$ cat src/rtl/fht_wr_control_if.sv
// fht_wr_control_if
//   Bundles the stage-control inputs and the bank-RAM write-port outputs of
//   fht_wr_control.
//   master : the read-side controller side (drives iSTART/iSTAGE_GO/iSTAGE/
//            iSOURCE_DATA, observes write outputs)
//   slave  : fht_wr_control itself
//   Signals:
//     iSTART         FHT start pulse, aborts activity
//     iSTAGE_GO      one-cycle strobe on the first read cycle of a stage
//     iSTAGE[3:0]    stage index, sampled with iSTAGE_GO
//     iSOURCE_DATA   RAM set read this stage (0 = A), sampled with iSTAGE_GO
//     oADDR_WR       primary write address
//     oADDR_WR_BIAS  paired write address
//     oADDR_COEF     coefficient ROM address
//     oWE_A / oWE_B  write enables for RAM set A / B
//     oBUSY          stage write sequence in progress
//     oDONE          pulse after the last write of the final stage
//     oOVERRUN       sticky: stage strobe arrived while busy
interface fht_wr_control_if #(
  parameter int A_BIT = 8
);
  logic             iSTART;
  logic             iSTAGE_GO;
  logic [3:0]       iSTAGE;
  logic             iSOURCE_DATA;
  logic [A_BIT-1:0] oADDR_WR;
  logic [A_BIT-1:0] oADDR_WR_BIAS;
  logic [A_BIT-1:0] oADDR_COEF;
  logic             oWE_A;
  logic             oWE_B;
  logic             oBUSY;
  logic             oDONE;
  logic             oOVERRUN;

  modport master (
    output iSTART, iSTAGE_GO, iSTAGE, iSOURCE_DATA,
    input  oADDR_WR, oADDR_WR_BIAS, oADDR_COEF, oWE_A, oWE_B,
           oBUSY, oDONE, oOVERRUN
  );

  modport slave (
    input  iSTART, iSTAGE_GO, iSTAGE, iSOURCE_DATA,
    output oADDR_WR, oADDR_WR_BIAS, oADDR_COEF, oWE_A, oWE_B,
           oBUSY, oDONE, oOVERRUN
  );
endinterface

$ cat src/rtl/fht_wr_control.sv
// fht_wr_control
//   Write-side address / write-enable generator for the FHT core. Each
//   iSTAGE_GO replays the stage's 2^A_BIT butterfly slots (2 cycles each),
//   delayed by the butterfly latency LAT, driving primary, bias and
//   coefficient addresses plus per-set write enables.
//   Ports:
//     iCLK    clock
//     iRESET  asynchronous active-low reset
//     bus     fht_wr_control_if.slave (stage control in, write port out)
//   Parameters:
//     A_BIT   bank address width
//     LAT     read-slot to write-slot latency, 1..6
//     LAST_ST index of the final stage
module fht_wr_control #(
  parameter int A_BIT   = 8,
  parameter int LAT     = 4,
  parameter int LAST_ST = 10
) (
  input  logic                iCLK,
  input  logic                iRESET,
  fht_wr_control_if.slave     bus
);

  typedef enum logic [1:0] {S_IDLE, S_DELAY, S_WRITE} state_t;

  localparam logic [2:0] DLY_LAST = 3'((LAT > 1) ? (LAT - 2) : 0);
  localparam logic [3:0] LAST_K   = 4'(LAST_ST);

  state_t           r_state;
  logic [2:0]       r_dly;
  logic             r_phase;
  logic [A_BIT-1:0] r_j;
  logic [3:0]       r_stage;
  logic             r_src;
  logic [A_BIT-1:0] r_bias;
  logic [A_BIT-1:0] r_coef;
  logic             r_we_a;
  logic             r_we_b;
  logic             r_busy;
  logic             r_done;
  logic             r_overrun;

  // Paired address: invert bit (A_BIT-k) for the middle stages.
  function automatic logic [A_BIT-1:0] bias_f(input logic [A_BIT-1:0] j,
                                               input logic [3:0] k);
    int kk;
    kk = int'(k);
    if (kk >= 1 && kk <= A_BIT && kk != LAST_ST)
      bias_f = j ^ (A_BIT'(1) << (A_BIT - kk));
    else
      bias_f = j;
  endfunction

  // (j mod 2^(A_BIT-k+1)) << (k-1) truncated equals j << (k-1) truncated,
  // since the bits removed by the modulo are exactly the ones shifted out.
  function automatic logic [A_BIT-1:0] coef_f(input logic [A_BIT-1:0] j,
                                               input logic [3:0] k);
    int kk;
    kk = int'(k);
    if (kk >= 1 && kk <= A_BIT)
      coef_f = j << (kk - 1);
    else
      coef_f = '0;
  endfunction

  always_ff @(posedge iCLK or negedge iRESET) begin
    if (!iRESET) begin
      r_state   <= S_IDLE;
      r_dly     <= '0;
      r_phase   <= 1'b0;
      r_j       <= '0;
      r_stage   <= '0;
      r_src     <= 1'b0;
      r_bias    <= '0;
      r_coef    <= '0;
      r_we_a    <= 1'b0;
      r_we_b    <= 1'b0;
      r_busy    <= 1'b0;
      r_done    <= 1'b0;
      r_overrun <= 1'b0;
    end else if (bus.iSTART) begin
      r_state   <= S_IDLE;
      r_dly     <= '0;
      r_phase   <= 1'b0;
      r_j       <= '0;
      r_bias    <= bias_f('0, r_stage);
      r_coef    <= coef_f('0, r_stage);
      r_we_a    <= 1'b0;
      r_we_b    <= 1'b0;
      r_busy    <= 1'b0;
      r_done    <= 1'b0;
      r_overrun <= 1'b0;
    end else if (bus.iSTAGE_GO) begin
      // A strobe while busy abandons the current stage and restarts at slot 0.
      if (r_state != S_IDLE)
        r_overrun <= 1'b1;
      r_stage <= bus.iSTAGE;
      r_src   <= bus.iSOURCE_DATA;
      r_j     <= '0;
      r_bias  <= bias_f('0, bus.iSTAGE);
      r_coef  <= coef_f('0, bus.iSTAGE);
      r_busy  <= 1'b1;
      r_done  <= 1'b0;
      r_phase <= 1'b0;
      r_dly   <= '0;
      if (LAT == 1) begin
        r_state <= S_WRITE;
        r_we_a  <= bus.iSOURCE_DATA;
        r_we_b  <= ~bus.iSOURCE_DATA;
      end else begin
        r_state <= S_DELAY;
        r_we_a  <= 1'b0;
        r_we_b  <= 1'b0;
      end
    end else begin
      case (r_state)
        S_IDLE: begin
          r_we_a <= 1'b0;
          r_we_b <= 1'b0;
          r_done <= 1'b0;
        end
        S_DELAY: begin
          if (r_dly == DLY_LAST) begin
            r_state <= S_WRITE;
            r_phase <= 1'b0;
            r_we_a  <= r_src;
            r_we_b  <= ~r_src;
          end else begin
            r_dly <= r_dly + 3'd1;
          end
        end
        S_WRITE: begin
          if (!r_phase) begin
            r_phase <= 1'b1;
            r_we_a  <= 1'b0;
            r_we_b  <= 1'b0;
            if (r_j == '1 && r_stage == LAST_K)
              r_done <= 1'b1;
          end else begin
            r_phase <= 1'b0;
            r_done  <= 1'b0;
            if (r_j == '1) begin
              // Addresses stay on the last slot until the next strobe.
              r_state <= S_IDLE;
              r_busy  <= 1'b0;
            end else begin
              r_j    <= r_j + A_BIT'(1);
              r_bias <= bias_f(r_j + A_BIT'(1), r_stage);
              r_coef <= coef_f(r_j + A_BIT'(1), r_stage);
              r_we_a <= r_src;
              r_we_b <= ~r_src;
            end
          end
        end
        default: r_state <= S_IDLE;
      endcase
    end
  end

  assign bus.oADDR_WR      = r_j;
  assign bus.oADDR_WR_BIAS = r_bias;
  assign bus.oADDR_COEF    = r_coef;
  assign bus.oWE_A         = r_we_a;
  assign bus.oWE_B         = r_we_b;
  assign bus.oBUSY         = r_busy;
  assign bus.oDONE         = r_done;
  assign bus.oOVERRUN      = r_overrun;

endmodule

$ cat src/flat_wrapper.sv
// flat-port wrapper written by rule: the top's interface ports become plain ports
module fht_wr_control_flat 
#(
  parameter int A_BIT   = 8,
  parameter int LAT     = 4,
  parameter int LAST_ST = 10
)
  (iCLK, iRESET, bus_iSTART, bus_iSTAGE_GO, bus_iSTAGE, bus_iSOURCE_DATA, bus_oADDR_WR, bus_oADDR_WR_BIAS, bus_oADDR_COEF, bus_oWE_A, bus_oWE_B, bus_oBUSY, bus_oDONE, bus_oOVERRUN);
  fht_wr_control_if #(.A_BIT(A_BIT)) bus_i ();
  input  logic iCLK;
  input  logic iRESET;
  input wire logic [$bits(bus_i.iSTART)-1:0] bus_iSTART;
  input wire logic [$bits(bus_i.iSTAGE_GO)-1:0] bus_iSTAGE_GO;
  input wire logic [$bits(bus_i.iSTAGE)-1:0] bus_iSTAGE;
  input wire logic [$bits(bus_i.iSOURCE_DATA)-1:0] bus_iSOURCE_DATA;
  output wire logic [$bits(bus_i.oADDR_WR)-1:0] bus_oADDR_WR;
  output wire logic [$bits(bus_i.oADDR_WR_BIAS)-1:0] bus_oADDR_WR_BIAS;
  output wire logic [$bits(bus_i.oADDR_COEF)-1:0] bus_oADDR_COEF;
  output wire logic [$bits(bus_i.oWE_A)-1:0] bus_oWE_A;
  output wire logic [$bits(bus_i.oWE_B)-1:0] bus_oWE_B;
  output wire logic [$bits(bus_i.oBUSY)-1:0] bus_oBUSY;
  output wire logic [$bits(bus_i.oDONE)-1:0] bus_oDONE;
  output wire logic [$bits(bus_i.oOVERRUN)-1:0] bus_oOVERRUN;
  assign bus_i.iSTART = bus_iSTART;
  assign bus_i.iSTAGE_GO = bus_iSTAGE_GO;
  assign bus_i.iSTAGE = bus_iSTAGE;
  assign bus_i.iSOURCE_DATA = bus_iSOURCE_DATA;
  assign bus_oADDR_WR = bus_i.oADDR_WR;
  assign bus_oADDR_WR_BIAS = bus_i.oADDR_WR_BIAS;
  assign bus_oADDR_COEF = bus_i.oADDR_COEF;
  assign bus_oWE_A = bus_i.oWE_A;
  assign bus_oWE_B = bus_i.oWE_B;
  assign bus_oBUSY = bus_i.oBUSY;
  assign bus_oDONE = bus_i.oDONE;
  assign bus_oOVERRUN = bus_i.oOVERRUN;
  fht_wr_control #(.A_BIT(A_BIT), .LAT(LAT), .LAST_ST(LAST_ST)) u_core (.iCLK(iCLK), .iRESET(iRESET), .bus(bus_i));
endmodule
$ cat config.mk
export PLATFORM = asap7
export DESIGN_NAME = fht_wr_control_flat
export DESIGN_NICKNAME = d
export VERILOG_FILES = /design/src/rtl/fht_wr_control_if.sv /design/src/rtl/fht_wr_control.sv /design/src/flat_wrapper.sv
export SDC_FILE = /design/constraint.sdc
export NUM_CORES = 1
export LEC_CHECK = 0
export BUFFER_PORTS_ARGS = -buffer_cell BUFx3_ASAP7_75t_R
export CORE_UTILIZATION = 55
export CORNER = WC
export DETAILED_ROUTE_END_ITERATION = 10
export PLACE_DENSITY = 0.77
export SETUP_SLACK_MARGIN = 5.0
export SLEW_MARGIN = 20
export SYNTH_ARGS = -nofsm -noshare
export SYNTH_HDL_FRONTEND = slang
export SYNTH_SLANG_ARGS = --single-unit
$ cat constraint.sdc
# times in ps, capacitances in fF
create_clock -name iCLK -period 565 [get_ports iCLK]
set_input_delay 113 -clock iCLK [delete_from_list [all_inputs] [get_ports iCLK]]
set_output_delay 113 -clock iCLK [all_outputs]
set_load 5 [all_outputs]
# Yosys cells after proc, flatten, opt, wreduce, memory -nomap -nowiden
# Cells that the tools add are included.
[totals]
regBits = 40
in_bits = 9
output_inout_bits = 29
wordCells = 132
[op_classes]
addsub = 6
order_cmp = 4
n_eq_ne = 15
n_shift = 5
n_mux = 61
n_bitwise = 3
n_reduce_logical = 25
[op_table]
columns = ["operator", "n"]
rows = [
  ["two-way mux 8 bit", 21],
  ["<< shifter 1 x 32 -> 8 bit, first input constant", 4],
  ["<< shifter 8 x 32 -> 8 bit", 1],
  ["two-way mux 1 bit", 26],
  ["two-way mux 3 bit", 4],
  ["inequality test 4 x 3 -> 1 bit, second input constant", 3],
  ["nonzero test 3 bit", 4],
  ["two-way mux 2 bit", 5],
  ["AND reduction 2 bit", 5],
  ["subtractor 4 x 1 -> 5 bit, second input constant", 2],
  ["subtractor 4 x 4 -> 5 bit, first input constant", 2],
  ["inequality test 3 bit, second input constant", 3],
  ["AND reduction 3 bit", 3],
  ["adder 8 x 1 -> 8 bit, second input constant", 1],
  ["equality test 8 bit, second input constant", 1],
  [">= comparator 4 x 1 -> 1 bit, second input constant", 2],
  ["<= comparator 4 bit, second input constant", 2],
  ["inequality test 4 bit, second input constant", 2],
  ["nonzero test 4 bit", 2],
  ["bitwise XOR 8 bit", 1],
  ["case mux 1 bit (3 select lines)", 2],
  ["case mux 2 bit (3 select lines)", 1],
  ["nonzero test 2 bit", 3],
  ["logical AND 1 bit", 5],
  ["12 further kinds", 14],
]

# Logic depth before layout (Yosys ltp)
# Gate-level depths: netlist (run 1).
[logic_depth]
word_depth = 9
mapped_depth = 9
mapped_depth_nobuf = 6

# Least setup slack after synthesis (run 1)
# OpenSTA, ideal clock, no wires.
[synth_path]
path_type = "register -> register"
startpoint = "reg u_core.r_j[1], in the netlist u_core.bus.oADDR_WR[1]"
endpoint = "reg u_core.r_coef[4], in the netlist u_core.bus.oADDR_COEF[4]"
setup_ps = 33.3
arrival_time_ps = 484.2
t_required_ps = 531.7
path_slack_ps = 47.6
path_stages_with_launch = 9
path_buffers = 3
period_less_slack_ps = 517.4
cell_sequence = "DFFASRHQNx1 > BUFx6f > OR5x1 > OR4x1 > NAND2x2 > AND2x2 > BUFx3 > AO32x1 > BUFx2"
[synth_via]
elab_chain_cells = 8
word_cells_on_any_way = 11
cone_classes = "add/sub (1); eq/ne (2); shift (1); mux (6); reduce/logical (1)"
[synth_rtl]
columns = ["item", "line", "text"]
rows = [
  ["from (decl)", "fht_wr_control.sv:32", "logic [A_BIT-1:0] r_j;"],
  ["from (signal assigned)", "fht_wr_control.sv:147", "r_j <= r_j + A_BIT'(1);"],
  ["adder 8 x 1 -> 8 bit", "fht_wr_control.sv:149", "r_coef <= coef_f(r_j + A_BIT'(1), r_stage);"],
  ["<< shifter 8 x 32 -> 8 bit", "fht_wr_control.sv:61", "coef_f = j << (kk - 1);"],
  ["two-way mux 8 bit", "fht_wr_control.sv:60", "if (kk >= 1 && kk <= A_BIT)"],
  ["two-way mux 8 bit", "fht_wr_control.sv:142", "if (r_j == '1) begin"],
  ["two-way mux 8 bit", "fht_wr_control.sv:133", "if (!r_phase) begin"],
  ["two-way mux 8 bit", "fht_wr_control.sv:116", "case (r_state)"],
  ["two-way mux 8 bit", "fht_wr_control.sv:93", "end else if (bus.iSTAGE_GO) begin"],
  ["two-way mux 8 bit", "fht_wr_control.sv:81", "end else if (bus.iSTART) begin"],
  ["to (signal assigned)", "fht_wr_control.sv:87", "r_coef <= coef_f('0, r_stage);"],
  ["to (signal assigned)", "fht_wr_control.sv:101", "r_coef <= coef_f('0, bus.iSTAGE);"],
  ["to (signal assigned)", "fht_wr_control.sv:149", ""],
  ["to (decl)", "fht_wr_control.sv:36", "logic [A_BIT-1:0] r_coef;"],
]
# Several ways; a longest one is shown, not always the timed one. The select of a mux whose other input is x is not followed.
# A chain may end at the register's enable or synchronous reset.

# Worst setup path after layout (run 1)
[layout_path]
startpoint = "reg u_core.r_j[4], in the netlist u_core.bus.oADDR_WR[4]"
endpoint = "reg u_core.r_bias[6], in the netlist u_core.bus.oADDR_WR_BIAS[6]"
[layout_via]
elab_chain_cells = 8
word_cells_on_any_way = 11
cone_classes = "add/sub (1); eq/ne (2); mux (6); bitwise (1); reduce/logical (1)"
[layout_rtl]
columns = ["item", "line", "text"]
rows = [
  ["adder 8 x 1 -> 8 bit", "fht_wr_control.sv:148", "r_bias <= bias_f(r_j + A_BIT'(1), r_stage);"],
  ["bitwise XOR 8 bit", "fht_wr_control.sv:49", "bias_f = j ^ (A_BIT'(1) << (A_BIT - kk));"],
  ["two-way mux 8 bit", "fht_wr_control.sv:48", "if (kk >= 1 && kk <= A_BIT && kk != LAST_ST)"],
  ["two-way mux 8 bit", "fht_wr_control.sv:142", ""],
  ["two-way mux 8 bit", "fht_wr_control.sv:133", ""],
  ["two-way mux 8 bit", "fht_wr_control.sv:116", ""],
  ["two-way mux 8 bit", "fht_wr_control.sv:93", ""],
  ["two-way mux 8 bit", "fht_wr_control.sv:81", ""],
  ["to (signal assigned)", "fht_wr_control.sv:86", "r_bias <= bias_f('0, r_stage);"],
  ["to (signal assigned)", "fht_wr_control.sv:100", "r_bias <= bias_f('0, bus.iSTAGE);"],
  ["to (signal assigned)", "fht_wr_control.sv:148", ""],
  ["to (decl)", "fht_wr_control.sv:35", "logic [A_BIT-1:0] r_bias;"],
]
# Several ways; a longest one is shown, not always the timed one. The select of a mux whose other input is x is not followed.

==> metrics.txt, run 1 <==
Reg2Reg Depth=6; Synth Register Bits=40; first-pass GRT wire length=about 1300 um; leading register cell type out of synthesis=DFFASRHQNx1; Final Util=65.0%; hold crit path type=in -> reg; DP HPWL=635 um; Synth Area per Inst=0.127 um^2; CTS max path bufs=2; largest net degree at the start of global routing=41; placed cells=444; H-Tree Depth=2; Pins Over Slew Limit=0; Via-to-Cell Ratio=7.06; wirelength, routed=826 um; vias in the first global route=between 2000 and 3000; critical-path maximum fanout=8; Post-CTS Hold Buffers=0; R2R setup slack=46 ps; Vias=3168; TritonCTS Buffers=5; first-pass iteration count of the detailed router=4; synthesized area=41.3 um^2; Yosys warnings=1; Fill cells=410; post-synth cell types=34; CP delay by family, top=simple AND/OR/NAND/NOR gates; fin cells=approximately 450; initial cell density of the core=57.4%; Root Buffer=BUFx2; Buf+Inv Stages, Crit Path=1; final worst slack=45.9 ps; Iteration-0 DRC Markers=66; Sink Count=40; Leak Pwr=518 nW; Die Area=114 um^2; GR Util All Layers=8.99%; WS Path Type=reg -> reg; DR DRC count=0; VDD IR-drop max=0.000783 V; CP endpoint kind=flip-flop; GPL Wtd Cong=0.580; Sequential Area=15.2 um^2; status=finished, final reports clean; RSZ-0062 raised after global routing=false; clk slew on worst S/H paths=51 ps; Sum Neg Setup Slack=0 ps; Cells after Synth=approximately 330; # rows=31; Critical Path Sink=u_core.bus.oADDR_WR_BIAS[6]; Die Width=10.7 um; reg-to-reg startpoint=u_core.bus.oADDR_WR[4]; Max Cap Violations=0; Post-CTS Resized=0; period utilisation layout=around 92%; ys async rst share=100%; total core area=71.9 um^2; global route total overflow=0; Slew HR=43.2%; ANT nets after route=0; Multi-input gate area=21.5 um^2; CP Depth=6; Critical-path top delay cell=DFFASRHQNx1; share of layout cells above drive strength 1=30.7%; later-pin clock latency in the skew report=78 ps; diode count=0; Req. time, crit path=642 ps; slew at the pin closest to its max-slew limit=182 ps; fmax=1930 MHz; arrival time worst endpoint=596 ps; Period minus WS final=a little over 500 ps; CTS tree=built; port bufs=37; worst slack at placement=53.4 ps; area delta synth->final=13.2%; Crit path largest cell delay=123 ps; skew final=between 7 and 8 ps; Die Y-Extent=10.7 um; worst-path cell chain=OR5x1 -> OR4x1 -> AO21x1 -> BUFx2 -> OR2x2 -> OA21x2; final setup vio count=0; routed wire length per instance=1.84 um; Hold Violations, Final=0; Power Dens Cells=2500 nW/um^2; crit start category=flip-flop; sequential share of the synthesized area=36.7%; post-CTS setup repair buffer count=0; Ports=38; Critical Path Start=u_core.bus.oADDR_WR[4]; fin nets=a little under 400; worst flop-to-flop path endpoint=u_core.bus.oADDR_WR_BIAS[6]
==> placed cells by master (no fill, tap or decap), drive strengths merged, types with 2 or more instances in the layout <==
cell,count
AOI22,2
BUF,53
AOI21,5
NOR3,2
OR4,5
OR2,7
INV,48
OR3,16
AO32,15
AND4,6
OA21,18
AOI211,2
XNOR2,11
OAI21,7
OR5,3
OAI22,2
DFFASRHQN,40
AO221,2
AND2,17
OA211,10
NAND2,13
TIEHI,40
AND3,15
AO21,28
NOR2,15
==> worst min-delay path by stage <==
stage	to	from	cells after the start	slack, ps
floorplan	u_core.bus.oADDR_WR_BIAS[7]	u_core.bus.oADDR_WR_BIAS[7]	1	80
global placement	u_core.bus.oADDR_WR_BIAS[3]	u_core.bus.oADDR_WR_BIAS[3]	1	84
detailed placement	u_core.bus.oADDR_WR_BIAS[3]	u_core.bus.oADDR_WR_BIAS[3]	1	84
CTS	u_core.r_src	bus_iSOURCE_DATA	2	53
global route	u_core.r_src	bus_iSOURCE_DATA	2	47
finish	u_core.r_src	bus_iSOURCE_DATA	2	54
==> through the flow <==
step                      power, mW  cell area [um^2]  hold WS, ps
after floorplan              0.0838              43.0         79.6
after global placement       0.0917              46.4         84.0
after detailed placement     0.0919              46.4         84.2
after CTS                     0.117              46.7         53.5
after global routing          0.121              46.7         47.2
final                         0.117              46.7         54.4
==> cells by family (layout without fill, tap and decap cells) <==
kind of cell	after synthesis	after routing	share of synthesized area (%)
buffers and inverters	79	101	11.0
AND/OR/NAND/NOR	100	100	22.5
other	1	40	0.106
flip-flops	40	40	36.7
AO/OA/AOI/OAI	94	94	25.0
XOR/XNOR	12	12	4.66
==> worst reg2reg max path, stage delays in order, from the launching register on <==
cell	delay, ps
DFFASRHQNx1	123
OR5x1	100
OR4x1	97
AO21x1	69
BUFx2	61
OR2x2	44
OA21x2	26
==> power breakdown <==
part           switching, mW  total [mW]  internal [mW]
clock network         0.0188      0.0260        0.00715
registers            0.00302      0.0470         0.0439
logic                 0.0242      0.0442         0.0195
total                 0.0461       0.117         0.0705
==> sequential cells by signal, indices dropped and copies added, names as in the netlist <==
| name | flops |
|---|---|
| u_core.bus.oADDR_COEF | 8 |
| u_core.bus.oADDR_WR | 8 |
| u_core.bus.oADDR_WR_BIAS | 8 |
| u_core.r_stage | 4 |
| u_core.r_dly | 3 |
| u_core.r_state | 2 |
| u_core.bus.oBUSY | 1 |
| u_core.bus.oDONE | 1 |
| u_core.bus.oOVERRUN | 1 |
| u_core.bus.oWE_A | 1 |
| u_core.bus.oWE_B | 1 |
| u_core.r_phase | 1 |
| u_core.r_src | 1 |
==> area by class of cell <==
class | count | share of cell area [%]
Tie cell | 40 | 3.74
Timing Repair Buffer | 48 | 8.64
Clock buffer | 5 | 0.780
Inverter | 48 | 4.49
Multi-Input combinational cell | 206 | 46.0
Sequential cell | 40 | 32.4
Tap cell | 62 | 3.87
==> cell usage after synthesis, types with 2 or more instances <==
cell / n / share of area, %
AND2x2: 16 / 3.4
OR3x1: 16 / 3.4
INVx1: 48 / 5.1
BUFx2: 26 / 4.6
AOI21x1: 5 / 1.4
OR4x1: 5 / 1.2
OR5x1: 3 / 0.85
OA211x2: 10 / 2.8
OAI21x1: 7 / 2.0
OR2x2: 7 / 1.5
AOI22x1: 2 / 0.71
DFFASRHQNx1: 40 / 37
BUFx3: 3 / 0.64
OA21x2: 18 / 4.5
BUFx6f: 2 / 0.71
AOI211x1: 2 / 0.85
XNOR2x2: 11 / 4.3
NAND2x1: 12 / 2.5
AO221x1: 2 / 0.71
AO21x1: 28 / 5.9
OAI22x1: 2 / 0.71
NOR2x1: 15 / 3.2
AND4x1: 6 / 1.5
AO32x1: 15 / 4.2
NOR3x1: 2 / 0.78
AND3x1: 15 / 3.2
==> routing by layer <==
layer	vias up	GRT usage (%)	wire length, um
M1	1197	-	-
M2	1690	21.0	293
M3	255	18.0	411
M4	26	2.45	95
M5	0	2.40	25
M6	0	0	0
M7	-	0	0
(Power assumes the default switching activity.)
==> run 2: changes to the inputs <==
Settings changed: RECOVER_POWER from default to 25.
==> run 2 against run 1 <==
Effect of this change: maximum frequency is essentially flat; critical path depth is the same; non-clock buffer count is the same; final area is essentially flat; clock power is essentially flat; die area is the same; sequential power is essentially flat; global-route usage is the same; worst hold slack is the same; combinational power is essentially flat; critical path type unchanged.
==> metrics.txt, run 2 (same netlist as run 1, synthesis figures left out) <==
status=finished, final reports clean; commonest non-fill, non-tap cell in the layout=INVx1; M4 wire length=95 um (unchanged); RSZ-0062 raised after global routing=false; Hold Violations, Final=0 (unchanged); M2 WL=293 um (unchanged); TritonCTS Buffers=5 (unchanged); Final Power=0.117 mW (about the same); fin cells=449 (unchanged); post-route cell area=46.7 um^2 (about the same); Fill cells=411 (+0.24%); Leak Pwr=518 nW (about the same); Period minus WS final=519 ps (-0.00260 ps); hold crit path type=in -> reg; WS Path Type=reg -> reg; CP delay by family, top=simple AND/OR/NAND/NOR gates; Root Buffer=BUFx2; Critical-path top delay cell=DFFASRHQNx1; H-Tree Depth=2 (unchanged); global route total overflow=0 (unchanged); Vias=3168 (unchanged); GR Util All Layers=8.99% (unchanged); port bufs=37 (unchanged); most frequent cells in the layout=INVx1, DFFASRHQNx1, TIEHIx1; first-pass iteration count of the detailed router=4 (unchanged); total core area=71.9 um^2 (unchanged); Ports=38 (unchanged); period utilisation layout=91.9% (about the same); placed cell area=46.4 um^2 (unchanged); arrival time worst endpoint=596 ps (about the same); routed wl M3=411 um (unchanged); critical-path maximum fanout=8 (unchanged); fmax=1930 MHz (about the same); Via-to-Cell Ratio=7.06 (unchanged); CTS max path bufs=2 (unchanged); later-pin clock latency in the skew report=78 ps (about the same); fin nets=398 (unchanged); Pins Over Slew Limit=0 (unchanged); area delta synth->final=13.2% (about the same); routed wire length per instance=1.84 um (unchanged); GPL Wtd Cong=0.580 (unchanged); Post-CTS Hold Buffers=0 (unchanged); largest net degree at the start of global routing=41 (unchanged); wirelength, routed=826 um (unchanged); crit start category=flip-flop; placed cells=444 (unchanged); Slew HR=17.2% (-26 points); Die Y-Extent=10.7 um (unchanged); share of layout cells above drive strength 1=30.7% (unchanged); initial cell density of the core=57.4% (unchanged); CP endpoint kind=flip-flop; vias in the first global route=2769 (unchanged); Iteration-0 DRC Markers=66 (unchanged); Req. time, crit path=642 ps (about the same); final setup vio count=0 (unchanged); Die Width=10.7 um (unchanged); CTS tree=built; # rows=31 (unchanged); Max Cap Violations=0 (unchanged); Sink Count=40 (unchanged); Post-CTS Resized=0 (unchanged); Buf+Inv Stages, Crit Path=1 (unchanged); Sum Neg Setup Slack=0 ps (unchanged); Crit path largest cell delay=123 ps (about the same); diode count=0 (unchanged); DR DRC count=0 (unchanged); first-pass GRT wire length=1310 um (unchanged); post-CTS setup repair buffer count=0 (unchanged); skew final=7.45 ps (+0.00162 ps); DP HPWL=635 um (unchanged); Die Area=114 um^2 (unchanged); worst-path cell chain=OR5x1 -> OR4x1 -> AO21x1 -> BUFx2 -> OR2x2 -> OA21x2; VDD IR-drop max=0.000783 V (about the same); slew at the pin closest to its max-slew limit=265 ps (+83.3 ps); clk slew on worst S/H paths=51 ps (about the same); Power Dens Cells=2500 nW/um^2 (about the same); ANT nets after route=0 (unchanged)
==> run 2: changes by cell type in the layout (fill, tap and decap cells not counted) <==
cell / previous run / this run
BUFx2: 16 / 17
BUFx3: 37 / 36
==> run 2: through the flow <==
stage               hold slack [ps]  worst slack [ps]  utilization (%)
floorplan                      79.6              47.5                -
global placement               84.0              61.0             64.5
detailed placement             84.2              53.4             64.5
CTS                            53.5              48.5             65.0
global route                   47.2              32.0             65.0
finish                         54.4              45.9             65.0
==> run 2: cell type report <==
cell class                      instances  area, um^2  share of cell area, %
Tie cell                               40        1.75                   3.74
Inverter                               48        2.10                   4.49
Clock buffer                            5       0.365                  0.780
Multi-Input combinational cell        206        21.5                   46.1
Sequential cell                        40        15.2                   32.4
Tap cell                               62        1.81                   3.87
Timing Repair Buffer                   48        4.02                   8.61
==> run 2: power by group <==
| group | leakage [nW] | total, mW | switching [mW] | internal (mW) |
|---|---|---|---|---|
| sequential | 78.2 | 0.0470 | 0.00302 | 0.0439 |
| clock | 4.71 | 0.0260 | 0.0188 | 0.00715 |
| combinational | 435 | 0.0441 | 0.0242 | 0.0195 |
==> run 2: path summary, 6_finish.rpt <==
kind | start | to | slack (ps) | depth (start not counted)
max in group asynchronous | iRESET | u_core.bus.oADDR_WR_BIAS[0] | 425 | 1
max reg2reg | u_core.bus.oADDR_WR[4] | u_core.bus.oADDR_WR_BIAS[6] | 46 | 6
min | bus_iSOURCE_DATA | u_core.r_src | 54 | 2
min in group asynchronous | iRESET | u_core.bus.oADDR_WR[2] | 83 | 1
max | u_core.bus.oADDR_WR[4] | u_core.bus.oADDR_WR_BIAS[6] | 46 | 6
min reg2reg | u_core.bus.oADDR_WR_BIAS[3] | u_core.bus.oADDR_WR_BIAS[3] | 82 | 1
==> run 2: metal layers <==
layer / global-route usage (%) / up-vias / part of all wire (%)
M7: 0 / - / 0
M6: 0 / 0 / 0
M5: 2.40 / 0 / 3.0
M4: 2.45 / 26 / 12
M3: 18.0 / 255 / 50
M2: 21.0 / 1690 / 35
M1: - / 1197 / -
==> run 3: changes to the inputs <==
Clock period 565 ps to 550 ps, I/O delays scaled along.
==> run 3 against run 2 <==
Effect of this change: maximum frequency is 5.0% higher; clock power is 37% higher; total power is 10% higher; clock skew is 1.9 ps higher; first-iteration DRC count is 17% lower; combinational power is 3% higher; critical path type unchanged; routed wire length is 1.2% higher.
==> metrics.txt, run 3 (same netlist as run 1, synthesis figures left out) <==
Reg2Reg Depth=5 (-1); share of layout cells above drive strength 1=31.6% (+0.88 points); Critical Path Start=u_core.bus.oADDR_WR[4]; GR Util M3=18.9% (+0.89 points); critical-path maximum fanout=12 (+4); Fill cells=421 (+2.4%); VDD IR-drop max=0.00112 V (+43%); Post-CTS Hold Buffers=0 (unchanged); Die Area=114 um^2 (unchanged); Sink Count=40 (unchanged); Max Cap Violations=0 (unchanged); first-pass GRT wire length=1360 um (+3.6%); GPL Wtd Cong=0.588 (+1.4%); WS Path Type=reg -> reg; final worst slack=55.8 ps (+9.88 ps); M2 usage=21.0% (-0.032 points); period utilisation layout=89.9% (-2.0 points); Hold Violations, Final=0 (unchanged); worst flop-to-flop path endpoint=u_core.bus.oADDR_COEF[4]; Via-to-Cell Ratio=7.06 (about the same); Leak Pwr=527 nW (+1.7%); largest net degree at the start of global routing=41 (unchanged); total core area=71.9 um^2 (unchanged); diode count=0 (unchanged); Power Dens Cells=2740 nW/um^2 (+9.2%); area delta synth->final=14.3%; CP endpoint kind=flip-flop; Sum Neg Setup Slack=0 ps (unchanged); Pins Over Slew Limit=0 (unchanged); Die Y-Extent=10.7 um (unchanged); post-route cell area=47.2 um^2 (+1.0%); vias in the first global route=2899 (+4.7%); post-CTS setup repair buffer count=0 (unchanged); most frequent cells in the layout=INVx1, DFFASRHQNx1, TIEHIx1; # rows=31 (unchanged); later-pin clock latency in the skew report=81 ps (+2 ps); TritonCTS Buffers=5 (unchanged); Worst Hold Depth=2 (unchanged); DR DRC count=0 (unchanged); fmax=2020 MHz (+5.0%); hold crit path type=in -> reg; H-Tree Depth=2 (unchanged); Slew HR=16.3% (-0.85 points); Post-CTS Resized=0 (unchanged); CTS tree=built; GR Util All Layers=9.29% (+0.30 points); Period minus WS final=494 ps (-24.9 ps); first-pass iteration count of the detailed router=4 (unchanged); ANT nets after route=0 (unchanged); commonest non-fill, non-tap cell in the layout=INVx1; routed wire length per instance=1.84 um (about the same); arrival time worst endpoint=546 ps (-50 ps); wirelength, routed=836 um (+1.2%); clk slew on worst S/H paths=59 ps (+8 ps); CTS max path bufs=2 (unchanged); Iteration-0 DRC Markers=55 (-17%); reg-to-reg startpoint=u_core.bus.oADDR_WR[4]; Critical Path Sink=u_core.bus.oADDR_COEF[4]; gr busiest metal=M2; slew at the pin closest to its max-slew limit=268 ps (+2.74 ps); crit start category=flip-flop; global route total overflow=0 (unchanged); Req. time, crit path=601 ps (-40 ps); RSZ-0062 raised after global routing=false; initial cell density of the core=57.4% (unchanged); Root Buffer=BUFx2; skew final=9.34 ps (+1.89 ps); fin nets=400 (+0.50%); M4 Usage GRT=2.42% (-0.036 points); Ports=38 (unchanged); Die Width=10.7 um (unchanged); Vias=3205 (+1.2%); DP HPWL=649 um (+2.2%); placed cell area=46.5 um^2 (+0.31%); R2R setup slack=56 ps (+10 ps); port bufs=37 (unchanged); worst slack at placement=60.4 ps (+7.02 ps); status=finished, final reports clean; final setup vio count=0 (unchanged)
run 3: cell types whose count changed in the layout (fill, tap and decap cells not counted), sizes merged:
cell  delta
BUF      +5
run 3: power breakdown:
part / total [mW] / leakage (nW) / switching [mW] / internal [mW]
combinational: 0.0455 / 438 / 0.0251 / 0.0200
clock: 0.0355 / 9.90 / 0.0207 / 0.0148
sequential: 0.0481 / 78.2 / 0.00301 / 0.0450
total: 0.129 / 527 / 0.0488 / 0.0798
run 3: area by class of cell:
cell class | count | area [um^2] | area share [%]
Clock buffer | 8 | 0.685 | 1.45
Inverter | 48 | 2.10 | 4.45
Multi-Input combinational cell | 206 | 21.5 | 45.6
Sequential cell | 40 | 15.2 | 32.1
Tap cell | 62 | 1.81 | 3.83
Tie cell | 40 | 1.75 | 3.71
Timing Repair Buffer | 50 | 4.17 | 8.84
run 3: per-stage QoR:
stage               power, mW  hold slack (ps)  util [%]  instances
detailed placement     0.0946             84.0      64.7        446
CTS                     0.129             46.4      65.7        454
global route            0.134             41.7      65.7        454
global placement       0.0941             83.9      64.7        446
finish                  0.129             45.9      65.7        454
floorplan              0.0861             79.6         -        365
run 3: critical path: stages, from the launching register on:
cell and delay, ps:
DFFASRHQNx1 101, OR5x1 97, OR4x1 97, NAND2x2 47, AND2x2 68, AO32x1 54
run 3: worst min path at each step:
| stage | startpoint | to | slack [ps] |
|---|---|---|---|
| after global routing | bus_iSOURCE_DATA | u_core.r_src | 42 |
| after CTS | bus_iSOURCE_DATA | u_core.r_src | 46 |
| final | bus_iSOURCE_DATA | u_core.r_src | 46 |
| after global placement | u_core.bus.oADDR_WR_BIAS[3] | u_core.bus.oADDR_WR_BIAS[3] | 84 |
| after detailed placement | u_core.bus.oADDR_WR_BIAS[3] | u_core.bus.oADDR_WR_BIAS[3] | 84 |
| after floorplan | u_core.bus.oADDR_WR_BIAS[7] | u_core.bus.oADDR_WR_BIAS[7] | 80 |
run 3: layer usage:
metal,wire length [um],up-vias
M2,288,1725
M6,0,0
M7,0,-
M1,-,1204
M4,101,34
M5,32,0
M3,413,242
